`src/rtl/fir_coef_pkg.sv`:
```
// rtl/fir_coef_pkg.sv - shared types and frame sizing for the FIR coefficient loader
// FIR_COEF_CHECKSUM_EN adds a trailing checksum word to every frame.
package fir_coef_pkg;

  typedef enum logic [1:0] {IDLE, LOAD, PEND, DRAIN} loader_state_t;
  typedef enum logic [1:0] {ERR_NONE, ERR_SHORT, ERR_LONG, ERR_CSUM} coef_err_t;

  function automatic int frame_len(input int n_taps);
`ifdef FIR_COEF_CHECKSUM_EN
    return n_taps + 1;
`else
    return n_taps;
`endif
  endfunction

endpackage

```
`src/rtl/fir_coef_bank.sv`:
```
// rtl/fir_coef_bank.sv - shadow coefficient bank with single-cycle copy into the active bank
// Reset clears both banks so a half-written shadow never reaches the filter.
module fir_coef_bank
  import fir_coef_pkg::*;
#(
  parameter int N_TAPS     = 8,
  parameter int COEF_WIDTH = 16
) (
  input  logic                         i_clk,
  input  logic                         i_rst,
  input  logic                         i_we,
  input  logic [$clog2(N_TAPS)-1:0]    i_addr,
  input  logic [COEF_WIDTH-1:0]        i_data,
  input  logic                         i_commit,
  output logic [N_TAPS*COEF_WIDTH-1:0] o_coef
);

  logic [COEF_WIDTH-1:0]        r_shadow [N_TAPS];
  logic [N_TAPS*COEF_WIDTH-1:0] r_active;

  always_ff @(posedge i_clk) begin
    if (i_rst) begin
      for (int i = 0; i < N_TAPS; i++) r_shadow[i] <= '0;
      r_active <= '0;
    end else begin
      if (i_we) r_shadow[i_addr] <= i_data;
      if (i_commit) begin
        for (int i = 0; i < N_TAPS; i++) r_active[i*COEF_WIDTH +: COEF_WIDTH] <= r_shadow[i];
      end
    end
  end

  assign o_coef = r_active;

endmodule

```
`src/rtl/fir_coef_loader.sv`:
```
// rtl/fir_coef_loader.sv - coefficient frame loader: length/checksum validation and gated bank swap
// Optional trailing-checksum support is enabled by FIR_COEF_CHECKSUM_EN.
module fir_coef_loader
  import fir_coef_pkg::*;
#(
  parameter int N_TAPS     = 8,
  parameter int COEF_WIDTH = 16
) (
  input  logic                         i_clk,
  input  logic                         i_rst,
  input  logic                         i_s_valid,
  output logic                         o_s_ready,
  input  logic [COEF_WIDTH-1:0]        i_s_data,
  input  logic                         i_s_last,
  input  logic                         i_swap_en,
  output logic [N_TAPS*COEF_WIDTH-1:0] o_coef_out,
  output logic                         o_coef_update,
  output logic                         o_busy,
  output logic                         o_err_valid,
  output logic [1:0]                   o_err_code
);

  localparam int FRAME_LEN = frame_len(N_TAPS);
  localparam int CNT_W     = $clog2(N_TAPS + 2);
  localparam int AW        = $clog2(N_TAPS);
  localparam logic [CNT_W-1:0] LAST_IDX = CNT_W'(FRAME_LEN - 1);
  localparam logic [CNT_W-1:0] TAPS_IDX = CNT_W'(N_TAPS);
  localparam logic [CNT_W-1:0] SAT_CNT  = CNT_W'(FRAME_LEN);

  loader_state_t    r_state, w_state_nxt;
  logic [CNT_W-1:0] r_count, w_count_nxt;
  logic             r_coef_update;
  logic             r_err_valid;
  coef_err_t        r_err_code;
  coef_err_t        w_err;
  logic             w_xfer;
  logic             w_we;
  logic             w_commit;
  logic             w_csum_ok;

  assign o_s_ready = (r_state != PEND);
  assign w_xfer    = i_s_valid & o_s_ready;
  // The checksum word (index N_TAPS) is compared, never stored.
  assign w_we      = w_xfer && ((r_state == IDLE) || ((r_state == LOAD) && (r_count < TAPS_IDX)));

`ifdef FIR_COEF_CHECKSUM_EN
  logic [COEF_WIDTH-1:0] r_sum;

  always_ff @(posedge i_clk) begin
    if (i_rst) begin
      r_sum <= '0;
    end else if (w_xfer && (r_state == IDLE)) begin
      r_sum <= i_s_data;
    end else if (w_we) begin
      r_sum <= r_sum + i_s_data;
    end
  end

  assign w_csum_ok = (i_s_data == r_sum);
`else
  assign w_csum_ok = 1'b1;
`endif

  always_comb begin
    w_state_nxt = r_state;
    w_count_nxt = r_count;
    w_commit    = 1'b0;
    w_err       = ERR_NONE;
    unique case (r_state)
      IDLE: begin
        if (w_xfer) begin
          if (i_s_last) begin
            w_err = ERR_SHORT;
          end else begin
            w_state_nxt = LOAD;
            w_count_nxt = CNT_W'(1);
          end
        end
      end
      LOAD: begin
        if (w_xfer) begin
          if (r_count == LAST_IDX) begin
            if (!i_s_last) begin
              w_state_nxt = DRAIN;
              w_count_nxt = SAT_CNT;
            end else if (w_csum_ok) begin
              w_state_nxt = PEND;
              w_count_nxt = '0;
            end else begin
              w_err       = ERR_CSUM;
              w_state_nxt = IDLE;
              w_count_nxt = '0;
            end
          end else if (i_s_last) begin
            w_err       = ERR_SHORT;
            w_state_nxt = IDLE;
            w_count_nxt = '0;
          end else begin
            w_count_nxt = r_count + 1'b1;
          end
        end
      end
      PEND: begin
        if (i_swap_en) begin
          w_commit    = 1'b1;
          w_state_nxt = IDLE;
          w_count_nxt = '0;
        end
      end
      DRAIN: begin
        if (w_xfer && i_s_last) begin
          w_err       = ERR_LONG;
          w_state_nxt = IDLE;
          w_count_nxt = '0;
        end
      end
      default: begin
        w_state_nxt = IDLE;
        w_count_nxt = '0;
      end
    endcase
  end

  always_ff @(posedge i_clk) begin
    if (i_rst) begin
      r_state       <= IDLE;
      r_count       <= '0;
      r_coef_update <= 1'b0;
      r_err_valid   <= 1'b0;
      r_err_code    <= ERR_NONE;
    end else begin
      r_state       <= w_state_nxt;
      r_count       <= w_count_nxt;
      r_coef_update <= w_commit;
      r_err_valid   <= (w_err != ERR_NONE);
      if (w_err != ERR_NONE) r_err_code <= w_err;
    end
  end

  fir_coef_bank #(
    .N_TAPS     (N_TAPS),
    .COEF_WIDTH (COEF_WIDTH)
  ) u_bank (
    .i_clk    (i_clk),
    .i_rst    (i_rst),
    .i_we     (w_we),
    .i_addr   (r_count[AW-1:0]),
    .i_data   (i_s_data),
    .i_commit (w_commit),
    .o_coef   (o_coef_out)
  );

  assign o_coef_update = r_coef_update;
  assign o_busy        = (r_state != IDLE);
  assign o_err_valid   = r_err_valid;
  assign o_err_code    = r_err_code;

endmodule

```
`config.mk`:
```
export PLATFORM = asap7
export DESIGN_NAME = fir_coef_loader
export DESIGN_NICKNAME = d
export VERILOG_FILES = /design/src/rtl/fir_coef_pkg.sv /design/src/rtl/fir_coef_bank.sv /design/src/rtl/fir_coef_loader.sv
export SDC_FILE = /design/constraint.sdc
export NUM_CORES = 1
export LEC_CHECK = 0
export ABC_AREA = 1
export BUFFER_PORTS_ARGS = -buffer_cell BUFx2_ASAP7_75t_R
export CAP_MARGIN = 0
export CORE_UTILIZATION = 47
export CORNER = WC
export DETAILED_ROUTE_END_ITERATION = 7
export GPL_TIMING_DRIVEN = 0
export PLACE_DENSITY = 0.68
export SLEW_MARGIN = 20
export SYNTH_ARGS = -nofsm -noshare
export SYNTH_HDL_FRONTEND = slang
export SYNTH_SLANG_ARGS = --single-unit
```
`constraint.sdc`:
```
# times in ps, capacitances in fF
create_clock -name i_clk -period 545 [get_ports i_clk]
set_clock_uncertainty 15 [all_clocks]
set_input_delay 27.25 -clock i_clk [delete_from_list [all_inputs] [get_ports i_clk]]
set_output_delay 27.25 -clock i_clk [all_outputs]
set_load 2 [all_outputs]
```
======== Word level (Yosys, flattened, before mapping) ========
Memory sizes are Yosys's and may differ from the RTL's. A register that Yosys moved wholly into a read port is not among the register bits.
Index checks and enable logic that the tools add are counted.
word-level totals
  word-level logic and storage cells ...... 64
  memories ................................ 1
  RAM bits ................................ 128
  input port bits ......................... 21
  flip-flop bits (word level) ............. 10
  output and inout port bits .............. 134
operators by class
  reduce and logical (&&, ||, !) cells .... 10
  multiplexer cells ....................... 34
  add/sub/neg operators ................... 1
  bitwise operators ....................... 1
  magnitude comparators ................... 1
  equal/unequal tests ..................... 11
memories
  memory           words  bits a word  rd ports  clocked after memory_dff  wr ports  line                 source
  u_bank.r_shadow  8      16           8         8                         8         fir_coef_bank.sv:18  logic [COEF_WIDTH-1:0] r_shadow [N_TAPS];
operator list
  operator                                       count
  2-to-1 mux 4 bit                               8
  2-to-1 mux 2 bit                               10
  2-to-1 mux 16 bit                              1
  one-hot mux 4 bit (4 select lines)             1
  OR reduction 16 bit                            1
  != test 2 bit, second input constant           6
  2-to-1 mux 1 bit                               11
  one-hot mux 2 bit (4 select lines)             1
  one-hot mux 2 bit (3 select lines)             1
  AND reduction 6 bit                            1
  AND reduction 5 bit                            1
  adder 4 x 1 -> 4 bit, second input constant    1
  == test 2 bit, second input constant           2
  == test 4 x 3 -> 1 bit, second input constant  1
  < comparator 4 bit, second input constant      1
  nonzero test 2 bit                             2
  logical AND 1 bit                              3
  2-to-1 mux 3 bit                               1
  != test 3 x 2 -> 1 bit, second input constant  1
  == test 2 x 1 -> 1 bit, second input constant  1
  logical NOT 2 bit                              1
  bitwise AND 1 bit                              1
  logical OR 1 bit                               1

======== Longest topological paths before layout ========
Gate-level depths: netlist of the first run.
  depth in word-level cells ............... 9
  depth in mapped cells ................... 9
  depth with buffers taken out ............ 7

======== By module ========
From an unflattened synthesis of the first run, not the netlist that was laid out.
unflattened totals
  cells, all modules ...................... 1227
  area, all modules ....................... 172.758 um2
modules (own cells, without submodules)
  module           cells each  sequential area each (um2)  times used  area each (um2)
  fir_coef_bank    1143        74.650                      1           162.392
  fir_coef_loader  84          2.916                       1           10.366

======== Least setup slack after synthesis of the first run ========
No wires, ideal clock.
  path type ............................... register to register
  from .................................... reg r_state[0]
  to ...................................... mem u_bank.r_shadow[0][10]
  library setup time ...................... 29.9 ps
  setup slack ............................. 143.6 ps
  arrival ................................. 356.5 ps
  required time ........................... 500.1 ps
  stages on the path, launching flop included .. 8
  path buffers ............................ 2
  clock period less this slack ............ 401.4 ps
  path through ............................ DFFHQNx1 INVx1 NAND2x1 AND3x1 BUFx6f BUFx4f NAND3x1 OAI21x1
RTL lines
  element                 line                    source
  start, declared         fir_coef_loader.sv:30   loader_state_t r_state, w_state_nxt;
  start signal, assigned  fir_coef_loader.sv:132  r_state <= w_state_nxt;
  end, declared           fir_coef_bank.sv:18

==> run summary, run 1 <==
outcome = finished clean
Fillers = 1903
vias in the first global route = 9871
IO Count = 155
Synth area leader = DFFHQNx1
core area = 381.1 sq um
ANT nets after route = 0
max-cap viol count = 0
Pre-antenna DRT Iters = 3
Synth Cell Area = 181.6 sq um
RSZ-0062 raised after global routing = no
crit path capture type = flop
post_cts resized = 0
dpl cell area = 195.8 sq um
layout cell share with drive strength beyond 1 = 0.4186
largest net degree at the start of global routing = 11
Tcrit/Tclk final = 0.8419
Non-Filler Instances = 1606
Tot GR Track Use = 0.09333
Synth area leaders = DFFHQNx1, NAND3x1, BUFx6f, OAI21x1, OA211x2
M2 wire length = 1473 microns
starting density of the core = 0.4765
Syn Inst Count = 1223
WP data arrival = 553 ps
DR WL M4 = 317 microns
H-tree depth = 2
routed len/inst = 2.240 microns
n_diodes = 0
sequential share of the synthesized area = 0.4271
Tmin final = 458.9 ps
vias = 10713
post-CTS setup buffer count = 0
Crit path required time = 640 ps
Num CTS Buffers = 35
Total Nets Final = 1462
Clk Latency, worst-skew pair = 137 ps
final slew viol count = 0
fmax = 2179 MHz
cell area power density = 4311 nW/um^2
clock net sink count = 266
die area = 469.0 sq um
IO buf count = 137
Least-Margin Pin Slew = 131.0 ps
HP Class = input port to flop
Max clock buf depth = 3
CTS clock-pin slew for the worst setup and hold paths = 22 ps
normalized max-slew margin = 0.5908
number of setup violations in the final report = 0
TritonCTS clock tree = built
DRT iter0 DRCs = 300
Yosys reg bits = 266
final hold viol count = 0
Sum Neg Setup Slack = 0 ps
worst hold slack = 6.151 ps
Distinct cells, synth = 24
Area Overhead vs Synth = 14.20%
first-pass GRT wire length = 5431 microns
grt ovf = 0
crit-path max FO = 10
R2R Setup Slk = 86 ps
leakage power = 3.421 uW
WS Path Type = flop to flop
# hold bufs at CTS = 43
yosys warns = 1
final wirelength = 3598 microns
gpl congestion = 0.5595
worst IR drop on VDD = 1.487 mV
row count = 72
die extent in x = 21.66 microns
Root Buffer Master = BUFx4
Die H = 21.66 microns
routed length on M3 = 1684 microns
post-synth top area share = 0.4271
Startpoint Class = flop
# DRC = 0
hpwl dp = 2602 microns
placed cell count = 1504
drt via density = 6.671
syn_nets = 1244
fin util = 0.5442
average size of a mapped cell = 0.1485 sq um
fin area = 207.4 sq um
[placed cells by master (no fill, tap or decap)]
master,netlist,layout
NAND2x1,142,142
AOI21x1,9,9
BUFx2,73,265
BUFx4f,4,13
BUFx24,0,1
NAND2x2,1,1
OAI21x1,135,135
AND3x1,3,3
INVx1,143,143
BUFx4,2,7
XOR2x2,1,1
OA211x2,128,128
INVx6,1,1
DFFHQNx1,266,266
AO21x1,11,11
AND2x2,4,4
BUFx12f,14,14
NAND3x1,130,130
NOR2x1,10,10
BUFx8,0,32
AOI211x1,1,1
NOR2x2,1,1
BUFx3,22,22
NOR3x2,1,1
BUFx6f,120,120
AND3x4,1,1
[through the flow]
step | total power (uW) | worst slack (ps)
after floorplan | 517.9 | 143.6
after global placement | 527.0 | 97.99
after detailed placement | 527.4 | 93.13
after CTS | 898.4 | 87.91
after global routing | 917.1 | 73.01
final | 894.1 | 86.14
[cells in the mapped netlist]
| library cell | instances |
|---|---|
| BUFx4 | 2 |
| AND3x1 | 3 |
| AOI21x1 | 9 |
| AOI211x1 | 1 |
| NAND2x1 | 142 |
| INVx1 | 143 |
| AND3x4 | 1 |
| BUFx2 | 73 |
| BUFx12f | 14 |
| NAND2x2 | 1 |
| OA211x2 | 128 |
| OAI21x1 | 135 |
| DFFHQNx1 | 266 |
| BUFx6f | 120 |
| NOR3x2 | 1 |
| INVx6 | 1 |
| XOR2x2 | 1 |
| NOR2x2 | 1 |
| AO21x1 | 11 |
| NAND3x1 | 130 |
| AND2x2 | 4 |
| BUFx3 | 22 |
| BUFx4f | 4 |
| NOR2x1 | 10 |
[metal layers]
layer,GRT usage,up-vias,part of all wire
M1,-,4292,-
M2,0.2191,5841,0.41
M3,0.1829,445,0.47
M4,0.03210,135,0.088
M5,0.02176,0,0.034
M6,0,0,0
M7,0,-,0
[path summary, 6_finish.rpt]
path / from / end / cells after the start
worst min-delay path: i_swap_en / r_count[0]$_SDFFE_PP0P_ / 7
worst min register to register: u_bank.r_shadow[5][9]$_SDFFCE_PN0P_ / u_bank.r_shadow[5][9]$_SDFFCE_PN0P_ / 1
worst max register to register: r_state[0]$_SDFFE_PP0P_ / u_bank.r_shadow[1][8]$_SDFFCE_PN0P_ / 7
worst max-delay path: r_state[0]$_SDFFE_PP0P_ / u_bank.r_shadow[1][8]$_SDFFCE_PN0P_ / 7
[area by class of cell]
| type | instances | area [sq um] | area share |
|---|---|---|---|
| inverter | 144 | 6.371 | 0.03072 |
| buffer | 235 | 29.09 | 0.1403 |
| clock buffer | 58 | 8.398 | 0.04049 |
| timing repair buffer | 181 | 13.19 | 0.06362 |
| multi-input combinational | 578 | 68.57 | 0.3306 |
| sequential | 266 | 77.57 | 0.3740 |
| tap | 144 | 4.199 | 0.02025 |
[where the power goes]
group          switching [uW]  internal [uW]  total, uW  leakage (uW)
clock network             158            220        378         0.151
logic                    32.4           15.4       50.3          2.60
registers                3.88            461        466         0.671
total                     194            697        894          3.42
[registers in the layout, indices dropped and copies added, names as in the netlist]
name and flops:
o_coef_out 128, o_coef_update 1, o_err_code 2, o_err_valid 1
r_count 4, r_state 2, u_bank.r_shadow 128
[kinds of logic (layout without fill, tap and decap cells)]
family,after synthesis,in the layout,synth area share
AND/OR/NAND/NOR,293,293,0.1957
flip-flops,266,266,0.4271
AO/OA/AOI/OAI,284,284,0.1810
buffers and inverters,379,618,0.1953
XOR/XNOR,1,1,0.0008832
[worst max-delay path: stages, from the launching register on]
cell and delay [ps]:
DFFHQNx1 111, INVx1 50, NAND2x1 32, AND3x1 68, BUFx6f 54, BUFx4f 54
NAND3x1 25, OAI21x1 16
No activity file was read; power rests on OpenSTA's default activity.
==> inputs of run 2 (changes only) <==
--- a/config.mk
+++ b/config.mk
@@ -12,7 +12,7 @@
 export CORNER = WC
 export DETAILED_ROUTE_END_ITERATION = 7
 export GPL_TIMING_DRIVEN = 0
-export PLACE_DENSITY = 0.68
+export PLACE_DENSITY = 0.7
 export SLEW_MARGIN = 20
 export SYNTH_ARGS = -nofsm -noshare
 export SYNTH_HDL_FRONTEND = slang
==> constraint.sdc (replaced) <==
# times in ps, capacitances in fF
create_clock -name i_clk -period 410 [get_ports i_clk]
set_clock_uncertainty 15 [all_clocks]
set_input_delay 20.5 -clock i_clk [delete_from_list [all_inputs] [get_ports i_clk]]
set_output_delay 20.5 -clock i_clk [all_outputs]
set_load 2 [all_outputs]
==> run summary, run 2 (synthesis results as in run 1) <==
outcome = finished with violations (was finished clean)
failing checks = setup timing
drt via density = 6.719 (was 6.671)
TritonCTS clock tree = built (unchanged)
core area = 381.1 sq um (unchanged)
vias in the first global route = 10105 (was 9871)
Fillers = 1896 (was 1903)
Max clock buf depth = 3 (unchanged)
CTS clock-pin slew for the worst setup and hold paths = 22 ps (about the same)
Tcrit/Tclk final = 1.010 (was 0.8419)
final worst slack = -4.254 ps (was 86.14 ps)
gpl congestion = 0.5413 (was 0.5595)
normalized max-slew margin = 0.5970 (was 0.5908)
HP Class = input port to flop (unchanged)
Pre-antenna DRT Iters = 6 (was 3)
dpl cell area = 195.8 sq um (unchanged)
Tmin final = 414.3 ps (was 458.9 ps)
starting density of the core = 0.4765 (unchanged)
Root Buffer Master = BUFx4 (unchanged)
final wirelength = 3726 microns (was 3598 microns)
grt ovf = 0 (unchanged)
crit-path max FO = 7 (was 10)
Total Nets Final = 1486 (was 1462)
Non-Filler Instances = 1632 (was 1606)
leakage power = 3.557 uW (was 3.421 uW)
Clk Latency, worst-skew pair = 140 ps (was 137 ps)
routed len/inst = 2.283 microns (was 2.240 microns)
commonest non-fill, non-tap cells in the layout = BUFx2, DFFHQNx1, INVx1, NAND2x1, OAI21x1 (was DFFHQNx1, BUFx2, INVx1)
die area = 469.0 sq um (unchanged)
n_diodes = 0 (unchanged)
largest net degree at the start of global routing = 11 (unchanged)
fin area = 211.3 sq um (was 207.4 sq um)
fmax = 2414 MHz (was 2179 MHz)
row count = 72 (unchanged)
vias = 10965 (was 10713)
Area Overhead vs Synth = 16.38% (was 14.20%)
Least-Margin Pin Slew = 129.0 ps (was 131.0 ps)
H-tree depth = 2 (unchanged)
worst hold slack = 7.743 ps (was 6.151 ps)
worst IR drop on VDD = 2.387 mV (was 1.487 mV)
Sum Neg Setup Slack = -34.45 ps (was 0 ps)
die extent in x = 21.66 microns (unchanged)
Startpoint Class = flop (unchanged)
first-pass GRT wire length = 5537 microns (was 5431 microns)
clock net sink count = 266 (unchanged)
RSZ-0062 raised after global routing = yes (was no)
WS Path Type = flop to flop (unchanged)
final hold viol count = 0 (unchanged)
layout cell share with drive strength beyond 1 = 0.4308 (was 0.4186)
final slew viol count = 0 (unchanged)
Num CTS Buffers = 35 (unchanged)
WP data arrival = 530 ps (was 553 ps)
DRT iter0 DRCs = 224 (was 300)
crit path capture type = flop (unchanged)
Crit path required time = 525 ps (was 640 ps)
placed cell count = 1504 (unchanged)
setup slack at placement = -43.43 ps (was 93.13 ps)
Tot GR Track Use = 0.09525 (was 0.09333)
number of setup violations in the final report = 26 (was 0)
most common cell after layout, fill and taps aside = BUFx2 (was DFFHQNx1)
IO Count = 155 (unchanged)
cell area power density = 5722 nW/um^2 (was 4311 nW/um^2)
Die H = 21.66 microns (unchanged)
max-cap viol count = 0 (unchanged)
# DRC = 0 (unchanged)
hpwl dp = 2628 microns (was 2602 microns)
IO buf count = 137 (unchanged)
ANT nets after route = 0 (unchanged)
[run 2: critical path: stages, from the launching register on]
cell,delay [ps]
DFFHQNx1,82
BUFx12,50
INVx8,14
AND3x4,57
BUFx16f,46
BUFx12f,33
NAND2x1,14
OA211x2,57
BUFx6f,27
[run 2: per-layer routing]
metal / vias up / global-route usage / routed length, microns
M1: 4342 / - / -
M2: 5975 / 0.2235 / 1505
M3: 518 / 0.1878 / 1767
M4: 130 / 0.03126 / 330
M5: 0 / 0.02264 / 122
M6: 0 / 0 / 0
M7: - / 0 / 0
[run 2: cell type report]
type | count | area (sq um) | share of cell area
Sequential cell | 266 | 77.57 | 0.3670
Multi-Input combinational cell | 578 | 68.60 | 0.3246
Buffer | 234 | 29.79 | 0.1409
Timing Repair Buffer | 206 | 16.01 | 0.07575
Clock buffer | 59 | 8.690 | 0.04112
Inverter | 144 | 6.415 | 0.03036
Tap cell | 144 | 4.199 | 0.01987
Clock inverter | 1 | 0.07290 | 0.0003449
[run 2: final timing paths]
kind	from	cells after the start	slack (ps)	endpoint
worst max register to register	r_state[1]$_SDFFE_PP0P_	8	-4	o_coef_out[99]$_SDFFE_PP0P_
worst min-delay path	i_s_data[5]	5	8	u_bank.r_shadow[6][5]$_SDFFCE_PN0P_
worst min register to register	u_bank.r_shadow[1][8]$_SDFFCE_PN0P_	1	64	u_bank.r_shadow[1][8]$_SDFFCE_PN0P_
worst max-delay path	r_state[1]$_SDFFE_PP0P_	8	-4	o_coef_out[99]$_SDFFE_PP0P_
[run 2: metrics by stage]
stage                     power (uW)  utilization
final                           1209       0.5546
after global routing            1242       0.5546
after CTS                       1213       0.5479
after detailed placement       699.9       0.5138
after global placement         699.4       0.5138
after floorplan                687.5            -
[run 2: timing repair]
action / CTS / global route
gates cloned: 0 / 6
pin swaps: 0 / 0
hold buffers: 55 / 2
gates resized for setup: 7 / 36
setup buffers: 1 / 5
hold endpoints to repair: 137 / 3
setup endpoints to repair: 143 / 166
[run 2: power breakdown]
group | total [uW] | switching [uW] | internal, uW
combinational | 70.7 | 44.4 | 23.5
clock | 520 | 213 | 306
sequential | 619 | 5.01 | 613
==> inputs of run 3 (changes only) <==
--- a/config.mk
+++ b/config.mk
@@ -6,13 +6,15 @@
 export NUM_CORES = 1
 export LEC_CHECK = 0
 export ABC_AREA = 1
-export BUFFER_PORTS_ARGS = -buffer_cell BUFx2_ASAP7_75t_R
 export CAP_MARGIN = 0
+export CORE_MARGIN = 1.5
 export CORE_UTILIZATION = 47
 export CORNER = WC
+export CTS_CLUSTER_DIAMETER = 50
 export DETAILED_ROUTE_END_ITERATION = 7
+export DONT_BUFFER_PORTS = 1
 export GPL_TIMING_DRIVEN = 0
-export PLACE_DENSITY = 0.7
+export PLACE_DENSITY = 0.67
 export SLEW_MARGIN = 20
 export SYNTH_ARGS = -nofsm -noshare
 export SYNTH_HDL_FRONTEND = slang
==> run summary, run 3 (synthesis results as in run 1) <==
R2R depth = 8 (unchanged)
layout cell share with drive strength beyond 1 = 0.3696 (was 0.4308)
final hold viol count = 0 (unchanged)
Fillers = 1883 (was 1896)
vias = 10401 (was 10965)
hold depth = 6 (was 5)
Total Nets Final = 1342 (was 1486)
crit-path cells = BUFx12, INVx8, AND3x4, BUFx12f, BUFx12f, NAND2x1, OA211x2, BUFx6f (was BUFx12, INVx8, AND3x4, BUFx16f, BUFx12f, NAND2x1, OA211x2, BUFx6f)
DR WL M4 = 349 microns (was 330 microns)
worst IR drop on VDD = 1.873 mV (was 2.387 mV)
hpwl dp = 2681 microns (was 2628 microns)
Pre-antenna DRT Iters = 4 (was 6)
Tot GR Track Use = 0.08707 (was 0.09525)
CP max-delay cell = DFFHQNx1 (unchanged)
Max clock buf depth = 3 (unchanged)
fmax = 2459 MHz (was 2414 MHz)
commonest non-fill, non-tap cells in the layout = DFFHQNx1, BUFx2, INVx1 (was BUFx2, DFFHQNx1, INVx1, NAND2x1, OAI21x1)
normalized max-slew margin = 0.5753 (was 0.5970)
final worst slack = 3.321 ps (was -4.254 ps)
largest net degree at the start of global routing = 11 (unchanged)
crit path capture type = flop (unchanged)
max-cap viol count = 0 (unchanged)
Worst path most repeated cell = BUFx12f
Crit path required time = 521 ps (was 525 ps)
# DRC = 0 (unchanged)
Tmin final = 406.7 ps (was 414.3 ps)
die area = 513.3 sq um (was 469.0 sq um)
routed length on M3 = 1722 microns (was 1767 microns)
drt via density = 6.999 (was 6.719)
grt ovf = 0 (unchanged)
leakage power = 3.168 uW (was 3.557 uW)
vias in the first global route = 9422 (was 10105)
TritonCTS clock tree = built (unchanged)
first-pass GRT wire length = 5536 microns (was 5537 microns)
final slew viol count = 0 (unchanged)
placed cell count = 1367 (was 1504)
gpl congestion = 0.5554 (was 0.5413)
CP max stage delay = 80 ps (was 82 ps)
setup slack at placement = -42.53 ps (was -43.43 ps)
number of setup violations in the final report = 0 (was 26)
row count = 72 (unchanged)
cell area power density = 5780 nW/um^2 (was 5722 nW/um^2)
crit-path max FO = 10 (was 7)
outcome = finished clean (was finished with violations)
routed len/inst = 2.509 microns (was 2.283 microns)
min-delay src = i_rst (was i_s_data[5])
Non-Filler Instances = 1486 (was 1632)
Hold EP = r_count[0]$_SDFFE_PP0P_ (was u_bank.r_shadow[6][5]$_SDFFCE_PN0P_)
fin area = 198.7 sq um (was 211.3 sq um)
WS Path Type = flop to flop (unchanged)
IO Count = 155 (unchanged)
IO buf count = 0 (was 137)
worst r2r dst = o_coef_out[52]$_SDFFE_PP0P_ (was o_coef_out[99]$_SDFFE_PP0P_)
Tcrit/Tclk final = 0.9919 (was 1.010)
HP Class = input port to flop (unchanged)
Die H = 22.66 microns (was 21.66 microns)
RSZ-0062 raised after global routing = yes (unchanged)
Least-Margin Pin Slew = 135.9 ps (was 129.0 ps)
WP data arrival = 518 ps (was 530 ps)
n_diodes = 0 (unchanged)
reg2reg start = r_state[1]$_SDFFE_PP0P_ (unchanged)
H-tree depth = 2 (unchanged)
die extent in x = 22.66 microns (was 21.66 microns)
highest routed layer = M6 (was M5)
ANT nets after route = 0 (unchanged)
worst hold slack = 5.918 ps (was 7.743 ps)
R2R Setup Slk = 3 ps (was -4 ps)
most common cell after layout, fill and taps aside = DFFHQNx1 (was BUFx2)
Startpoint Class = flop (unchanged)
M2 wire length = 1531 microns (was 1505 microns)
Num CTS Buffers = 34 (was 35)
clock net sink count = 266 (unchanged)
DRT iter0 DRCs = 174 (was 224)
final wirelength = 3728 microns (was 3726 microns)
Root Buffer Master = BUFx4 (unchanged)
CTS clock-pin slew for the worst setup and hold paths = 22 ps (about the same)
dpl cell area = 185.8 sq um (was 195.8 sq um)
Area Overhead vs Synth = 9.394% (was 16.38%)
Clk Latency, worst-skew pair = 136 ps (was 140 ps)
starting density of the core = 0.4765 (unchanged)
core area = 381.1 sq um (unchanged)
-- run 3: changes by cell type in the layout (fill, tap and decap cells not counted) --
cell | previous run | this run
BUFx3 | 30 | 27
BUFx12f | 21 | 16
NAND2x2 | 1 | 2
BUFx16f | 1 | 0
NAND2x1 | 142 | 141
BUFx8 | 31 | 30
BUFx4f | 10 | 6
BUFx24 | 2 | 0
BUFx6f | 120 | 122
BUFx2 | 276 | 144
-- run 3: worst max path at each step --
stage / from / to / slack (ps) / depth (start not counted)
after global routing: r_state[1]$_SDFFE_PP0P_ / o_coef_out[50]$_SDFFE_PP0P_ / -3 / 8
after global placement: r_state[0]$_SDFFE_PP0P_ / u_bank.r_shadow[1][9]$_SDFFCE_PN0P_ / -37 / 7
after floorplan: r_state[0]$_SDFFE_PP0P_ / u_bank.r_shadow[0][10]$_SDFFCE_PN0P_ / 9 / 7
final: r_state[1]$_SDFFE_PP0P_ / o_coef_out[52]$_SDFFE_PP0P_ / 3 / 8
after detailed placement: r_state[0]$_SDFFE_PP0P_ / u_bank.r_shadow[1][7]$_SDFFCE_PN0P_ / -43 / 7
after CTS: r_state[1]$_SDFFE_PP0P_ / o_coef_out[62]$_SDFFE_PP0P_ / 2 / 8
-- run 3: repair_timing --
action	in CTS	in global routing
hold endpoints to repair	137	15
gates cloned	2	0
setup buffers	1	2
gates resized for setup	14	14
pin swaps	0	1
setup endpoints to repair	162	104
hold buffers	55	4
-- run 3: power by group --
part	internal [uW]	switching [uW]
combinational	21.7	43.8
clock	254	208
sequential	613	4.89
-- run 3: routing by layer --
| metal | global-route usage | up-vias |
|---|---|---|
| M4 | 0.03393 | 136 |
| M7 | 0 | - |
| M3 | 0.1709 | 444 |
| M2 | 0.2025 | 5767 |
| M5 | 0.01788 | 2 |
| M6 | 0 | 0 |
| M1 | - | 4052 |
-- run 3: critical path, delay by kind of cell (launching register included) --
family          cells  cell delay (ps)
buf+inv             5              165
flops               1               80
simple gates        2               68
compound gates      1               55
-- run 3: cell type report --
class	instances	area, sq um	share of cell area
inverter	144	6.415	0.03229
clock inverter	1	0.07290	0.0003670
clock buffer	56	7.421	0.03736
multi-input combinational	578	68.66	0.3456
buffer	234	29.32	0.1476
timing repair buffer	63	5.001	0.02517
sequential	266	77.57	0.3905
tap	144	4.199	0.02114
-- run 3: per-stage QoR --
step / util / setup TNS [ps] / total power [uW]
4_1_cts: 0.5197 / 0 / 1152
3_3_place_gp: 0.4876 / -3094 / 698.2
6_report: 0.5213 / 0 / 1148
3_5_place_dp: 0.4876 / -3408 / 698.5
5_1_grt: 0.5213 / -14.34 / 1177
2_1_floorplan: - / 0 / 687.5
